===== src/rtl/intt_butterfly_if.sv =====
// rtl/intt_butterfly_if.sv - operand/result handshake bundle for intt_butterfly
interface intt_butterfly_if #(
  parameter int WIDTH = 64
);
  logic             in_valid;
  logic             in_ready;
  logic [WIDTH-1:0] a;
  logic [WIDTH-1:0] b;
  logic [WIDTH-1:0] w;
  logic [WIDTH-1:0] q;
  logic             out_valid;
  logic             out_ready;
  logic [WIDTH-1:0] x;
  logic [WIDTH-1:0] y;

  modport master (
    output in_valid, a, b, w, q, out_ready,
    input  in_ready, out_valid, x, y
  );

  modport slave (
    input  in_valid, a, b, w, q, out_ready,
    output in_ready, out_valid, x, y
  );
endinterface


===== src/rtl/intt_butterfly.sv =====
// rtl/intt_butterfly.sv - Gentleman-Sande inverse-NTT butterfly, bit-serial modular multiply
// Optional INTT_SCALE_EN halves both results mod q (q must be odd).
module intt_butterfly #(
  parameter int WIDTH = 64
) (
  input  logic               clk,
  input  logic               rst,
  intt_butterfly_if.slave    bus
);
  localparam int CW = (WIDTH > 1) ? $clog2(WIDTH) : 1;

  typedef enum logic [1:0] {IDLE, MUL, DONE} state_t;

  state_t           state_q, state_d;
  logic [WIDTH-1:0] xr_q, xr_d;
  logic [WIDTH-1:0] d_q, d_d;
  logic [WIDTH-1:0] qm_q, qm_d;
  logic [WIDTH-1:0] w_q, w_d;
  logic [WIDTH-1:0] acc_q, acc_d;
  logic [CW-1:0]    cnt_q, cnt_d;
  logic [WIDTH-1:0] x_q, x_d;
  logic [WIDTH-1:0] y_q, y_d;
  logic [WIDTH-1:0] acc_step;

  // Sums carry one extra bit so no carry is lost even for q close to 2^WIDTH.
  function automatic logic [WIDTH-1:0] mod_add(input logic [WIDTH-1:0] u,
                                                input logic [WIDTH-1:0] v,
                                                input logic [WIDTH-1:0] m);
    logic [WIDTH:0] s;
    s = {1'b0, u} + {1'b0, v};
    if (s >= {1'b0, m}) s = s - {1'b0, m};
    return WIDTH'(s);
  endfunction

  function automatic logic [WIDTH-1:0] mod_sub(input logic [WIDTH-1:0] u,
                                                input logic [WIDTH-1:0] v,
                                                input logic [WIDTH-1:0] m);
    logic [WIDTH:0] s;
    if (u >= v) s = {1'b0, u} - {1'b0, v};
    else        s = {1'b0, u} + {1'b0, m} - {1'b0, v};
    return WIDTH'(s);
  endfunction

`ifdef INTT_SCALE_EN
  // Multiply by 2^-1 mod odd m: odd values become even once m is added.
  function automatic logic [WIDTH-1:0] mod_half(input logic [WIDTH-1:0] v,
                                                 input logic [WIDTH-1:0] m);
    logic [WIDTH:0] s;
    if (v[0]) s = {1'b0, v} + {1'b0, m};
    else      s = {1'b0, v};
    return WIDTH'(s >> 1);
  endfunction
`endif

  // One MSB-first double-and-add step; w_q is shifted so its MSB is the current bit.
  always_comb begin
    logic [WIDTH-1:0] t;
    t        = mod_add(acc_q, acc_q, qm_q);
    acc_step = w_q[WIDTH-1] ? mod_add(t, d_q, qm_q) : t;
  end

  always_comb begin
    state_d = state_q;
    xr_d    = xr_q;
    d_d     = d_q;
    qm_d    = qm_q;
    w_d     = w_q;
    acc_d   = acc_q;
    cnt_d   = cnt_q;
    x_d     = x_q;
    y_d     = y_q;
    unique case (state_q)
      IDLE: begin
        if (bus.in_valid) begin
          xr_d    = mod_add(bus.a, bus.b, bus.q);
          d_d     = mod_sub(bus.a, bus.b, bus.q);
          qm_d    = bus.q;
          w_d     = bus.w;
          acc_d   = '0;
          cnt_d   = '0;
          state_d = MUL;
        end
      end
      MUL: begin
        acc_d = acc_step;
        w_d   = w_q << 1;
        cnt_d = cnt_q + CW'(1);
        if (cnt_q == CW'(WIDTH - 1)) begin
`ifdef INTT_SCALE_EN
          x_d = mod_half(xr_q, qm_q);
          y_d = mod_half(acc_step, qm_q);
`else
          x_d = xr_q;
          y_d = acc_step;
`endif
          state_d = DONE;
        end
      end
      DONE: begin
        if (bus.out_ready) state_d = IDLE;
      end
      default: state_d = IDLE;
    endcase
  end

  always_ff @(posedge clk) begin
    if (rst) begin
      state_q <= IDLE;
      xr_q    <= '0;
      d_q     <= '0;
      qm_q    <= '0;
      w_q     <= '0;
      acc_q   <= '0;
      cnt_q   <= '0;
      x_q     <= '0;
      y_q     <= '0;
    end else begin
      state_q <= state_d;
      xr_q    <= xr_d;
      d_q     <= d_d;
      qm_q    <= qm_d;
      w_q     <= w_d;
      acc_q   <= acc_d;
      cnt_q   <= cnt_d;
      x_q     <= x_d;
      y_q     <= y_d;
    end
  end

  assign bus.in_ready  = (state_q == IDLE);
  assign bus.out_valid = (state_q == DONE);
  assign bus.x         = x_q;
  assign bus.y         = y_q;
endmodule


===== src/flat_wrapper.sv =====
// flat-port wrapper written by rule: the top's interface ports become plain ports
module intt_butterfly_flat 
#(
  parameter int WIDTH = 64
)
  (clk, rst, bus_in_valid, bus_a, bus_b, bus_w, bus_q, bus_out_ready, bus_in_ready, bus_out_valid, bus_x, bus_y);
  intt_butterfly_if #(.WIDTH(WIDTH)) bus_i ();
  input  logic clk;
  input  logic rst;
  input wire logic [$bits(bus_i.in_valid)-1:0] bus_in_valid;
  input wire logic [$bits(bus_i.a)-1:0] bus_a;
  input wire logic [$bits(bus_i.b)-1:0] bus_b;
  input wire logic [$bits(bus_i.w)-1:0] bus_w;
  input wire logic [$bits(bus_i.q)-1:0] bus_q;
  input wire logic [$bits(bus_i.out_ready)-1:0] bus_out_ready;
  output wire logic [$bits(bus_i.in_ready)-1:0] bus_in_ready;
  output wire logic [$bits(bus_i.out_valid)-1:0] bus_out_valid;
  output wire logic [$bits(bus_i.x)-1:0] bus_x;
  output wire logic [$bits(bus_i.y)-1:0] bus_y;
  assign bus_i.in_valid = bus_in_valid;
  assign bus_i.a = bus_a;
  assign bus_i.b = bus_b;
  assign bus_i.w = bus_w;
  assign bus_i.q = bus_q;
  assign bus_i.out_ready = bus_out_ready;
  assign bus_in_ready = bus_i.in_ready;
  assign bus_out_valid = bus_i.out_valid;
  assign bus_x = bus_i.x;
  assign bus_y = bus_i.y;
  intt_butterfly #(.WIDTH(WIDTH)) u_core (.clk(clk), .rst(rst), .bus(bus_i));
endmodule

===== config.mk =====
export PLATFORM = ihp-sg13g2
export DESIGN_NAME = intt_butterfly_flat
export DESIGN_NICKNAME = d
export VERILOG_FILES = /design/src/rtl/intt_butterfly_if.sv /design/src/rtl/intt_butterfly.sv /design/src/flat_wrapper.sv
export SDC_FILE = /design/constraint.sdc
export NUM_CORES = 2
export LEC_CHECK = 0
export BUFFER_PORTS_ARGS = -buffer_cell sg13g2_buf_2
export CAP_MARGIN = 20
export CORE_ASPECT_RATIO = 0.6
export CORE_MARGIN = 35
export CORE_UTILIZATION = 55
export DETAILED_ROUTE_END_ITERATION = 10
export PLACE_DENSITY_LB_ADDON = 0.1
export SYNTH_ARGS = -nofsm -noshare
export SYNTH_HDL_FRONTEND = slang
export SYNTH_SLANG_ARGS = --single-unit

===== constraint.sdc =====
create_clock -name clk -period 6.7 [get_ports clk]
set_input_delay 0 -clock clk [delete_from_list [all_inputs] [get_ports clk]]
set_output_delay 0 -clock clk [all_outputs]
set_load 0.01 [all_outputs]

==> summary.md <==
| Metric | Value |
|---|---|
| Status | `complete, but fails checks` |
| Violated checks | `fanout limit, setup timing` |
| DR pass1 iterations | `5` |
| Largest fanout on the critical path | `5` |
| Tap cells | `0` |
| Max VDD drop | `roughly 24000 µV` |
| Post-synth top cells | `nand2_1 (1118), nor2_1 (919), a21oi_1 (825)` |
| Min cycle time layout | `a little under 9 ns` |
| GRT Total Usage | `0.136` |
| Slew @ Worst Pin | `between 0.6 and 0.7 ns` |
| Count leader, synth | `nand2_1` |
| Final Non-Filler Cells | `roughly 10k` |
| Worst rel slew slack | `0.739` |
| Max-cap violations | `0` |
| Initial antenna violation count | `0` |
| Layout area overhead | `24.2%` |
| Placeable Area | `between 150000 and 200000 µm²` |
| Io pins | `between 300 and 400` |
| CP dominant cell by count | `buf_1` |
| Internal power | `approximately 14 mW` |
| Post-synth top flop | `dfrbpq_1` |
| Synthesized instance count | `approximately 7.6k` |
| Largest net degree at the start of global routing | `17` |
| Die Ht | `roughly 380 µm` |
| WS Path Type | `reg2reg` |
| Final setup margin | `-2.00 ns` |
| Final hold viol count | `0` |
| Number of buffers created by CTS | `74` |
| P_leak | `roughly 3600 nW` |
| Vias in the first global route | `54.7k` |
| Final period util | `1.30` |
| Final ANT Viol Nets | `0` |
| 1st-iter DRT viols | `3420` |
| Worst endpoint required time | `a little under 7 ns` |
| Fill cell count | `between 8k and 9k` |
| Clock skew | `around 0.025 ns` |
| WP data arrival | `8.92 ns` |
| Startpoint Class | `flip-flop` |
| H-Tree Depth | `4` |
| Drt via density | `roughly 6` |
| Routed wire length | `between 200000 and 250000 µm` |
| Switch share | `0.423` |
| Top-area cell type share of the netlist area | `0.250` |
| Max-fanout violation count | `1` |
| IO buf count | `roughly 400` |
| GRT Residual Overflow | `0` |
| DIE AREA | `between 200000 and 250000 µm²` |
| Share of layout cells above drive strength 1 | `0.0941` |
| Fraction of the yosys area taken by sequential cells | `0.250` |
| Largest area contributor in the netlist | `dfrbpq_1` |
| Drt drc | `0` |
| Worst min-delay path category | `in2reg` |
| Site Rows | `between 80 and 90` |
| Initial Util | `0.560` |
| Area contributors post-synth | `dfrbpq_1 (25%), xnor2_1 (10%), nand2_1 (9.1%), a21oi_1 (8.4%), nor2_1 (7.5%)` |
| Clock power frac | `0.114` |
| RD Place Congestion | `approximately 0.54` |
| Number of diodes | `0` |
| Sequential cell area | `around 22000 µm²` |
| Final slew viol count | `0` |
| CTS root buf | `buf_16` |
| Synthesized cell area | `about 89000 µm²` |
| RSZ-0062 raised after global routing | `true` |
| Detailed placement HPWL | `202000 µm` |
| Routed vias | `56.7k` |
| Clock transition at the registers of the reported paths | `around 0.03 ns` |
| Synth warnings | `1` |
| Final setup violation count | `between 200 and 300` |
| Gate power share | `0.708` |
| Clock Sinks | `456` |
| First-pass GRT wire length | `between 300000 and 400000 µm` |
| WL/cell | `~25 µm` |
| Peak Freq | `~0.11 GHz` |
| Area of the multi-input gates | `approximately 59000 µm²` |
| Syn avg cell area | `roughly 12 µm²` |
| Die W | `590 µm` |
| Max Buffers Root-to-Sink | `3` |
| DP Cell Count | `9308` |
| Crit end category | `flip-flop` |
| Register bit total from synthesis | `between 400 and 500` |
| Synth cell types | `43` |
| TritonCTS clock tree | `done` |
| Nets | `about 10k` |
| Power Dens Cells | `approximately 210 nW/µm²` |
| CP max stage cell | `dfrbpq_1` |
| Sw Pwr | `between 9 and 10 mW` |
| Largest stage delay, worst path | `roughly 0.23 ns` |
| Share of power burned in registers | `0.177` |
| Worst skew pair latency | `0.36 ns` |
| Post-layout util | `0.696` |
metal layers:
| layer | vias to the layer above | share of wire | GRT usage | wire length [µm] |
|---|---|---|---|---|
| Metal2 | 25800 | 0.50 | 0.325 | 124000 |
| Metal5 | - | 0.0012 | 0 | 301 |
| Metal4 | 31 | 0.058 | 0.00618 | 14300 |
| Metal1 | 28900 | - | - | - |
| Metal3 | 2023 | 0.44 | 0.221 | 108000 |
metrics by stage:
| stage | area (µm²) | total power [mW] | setup TNS, ns | setup slack [ns] | hold WS [ns] |
|---|---|---|---|---|---|
| after global placement | 102000 | 17.9 | -221.97 | -1.46 | 0.190 |
| final | 111000 | 23.6 | -246.88 | -2.00 | 0.0595 |
| after floorplan | 92700 | 14.1 | -32.10 | -0.348 | 0.106 |
| after global routing | 111000 | 25.1 | -399.35 | -2.54 | 0.0267 |
| after CTS | 110000 | 22.4 | -170.26 | -1.28 | 0.00150 |
| after detailed placement | 102000 | 18.3 | -282.91 | -1.82 | 0.209 |
worst paths after layout:
check | start | endpoint | slack (ns) | cells after the start
max | u_core.qm_q[38] | u_core.acc_q[51] | -2.00 | 84
min reg2reg | u_core.xr_q[21] | u_core.bus.x[21] | 0.29 | 2
min | bus_q[23] | u_core.qm_q[23] | 0.06 | 4
max reg2reg | u_core.qm_q[38] | u_core.acc_q[51] | -2.00 | 84
cells in the final DEF, fill, tap and decap left out, types with 175 or more instances in the layout:
cell type	synthesis	final
nand2_1	1118	1062
nor2_1	919	889
a21oi_1	825	767
o21ai_1	616	616
nand2b_1	192	192
nor3_1	188	175
buf_1	647	1819
nor2b_1	181	179
buf_2	156	509
tiehi	1	456
dfrbpq_1	456	444
inv_1	261	261
xnor2_1	630	630
xor2_1	246	246
final cells by class:
class | count | share of cell area
clock buffer | 81 | 0.0332
timing repair buffer | 2514 | 0.194
inverter | 264 | 0.0130
sequential | 456 | 0.202
tie | 456 | 0.0299
multi-input combinational | 5938 | 0.528
power groups by stage:
stage | clock, mW | combinational (mW) | sequential (mW)
finish | 2.70 | 16.7 | 4.18
global route | 2.81 | 18.1 | 4.20
CTS | 2.70 | 15.5 | 4.18
detailed placement | 0 | 14.1 | 4.21
global placement | 0 | 13.7 | 4.20
floorplan | 0 | 10.0 | 4.11
registers in the layout (all words and copies together) (netlist names):
signal,flops
u_core.acc_q,64
u_core.bus.x,64
u_core.bus.y,64
u_core.cnt_q,6
u_core.d_q,64
u_core.qm_q,64
u_core.state_q,2
u_core.w_q,64
u_core.xr_q,64
cell families (layout without fill, tap and decap cells):
group / count (synthesis) / in the layout / share of synthesized area
buf+inv: 1158 / 2859 / 0.103
other cells: 1 / 456 / 0.0000814
xor+xnor: 876 / 876 / 0.143
flops: 456 / 456 / 0.250
compound gates: 1848 / 1848 / 0.205
mux: 44 / 44 / 0.00917
simple gates: 3170 / 3170 / 0.290
repair_timing:
| action | in CTS | in global routing |
|---|---|---|
| endpoints found under the setup margin | 255 | 256 |
| pin swaps | 101 | 138 |
| setup buffers | 159 | 64 |
| gates resized for setup | 114 | 117 |
| endpoints found under the hold margin | 120 | 0 |
| hold buffers | 115 | 0 |
worst max-delay path: cells and delay by family (launching register included):
kind / cells / cell delay (ns)
buffers and inverters: 42 / 3.35
AOI/OAI and AO/OA: 28 / 3.59
and+or+nand+nor: 10 / 0.86
xor gates and xnor gates: 4 / 0.48
DFF: 1 / 0.23
Note: power is estimated with default switching activity, not from simulation.
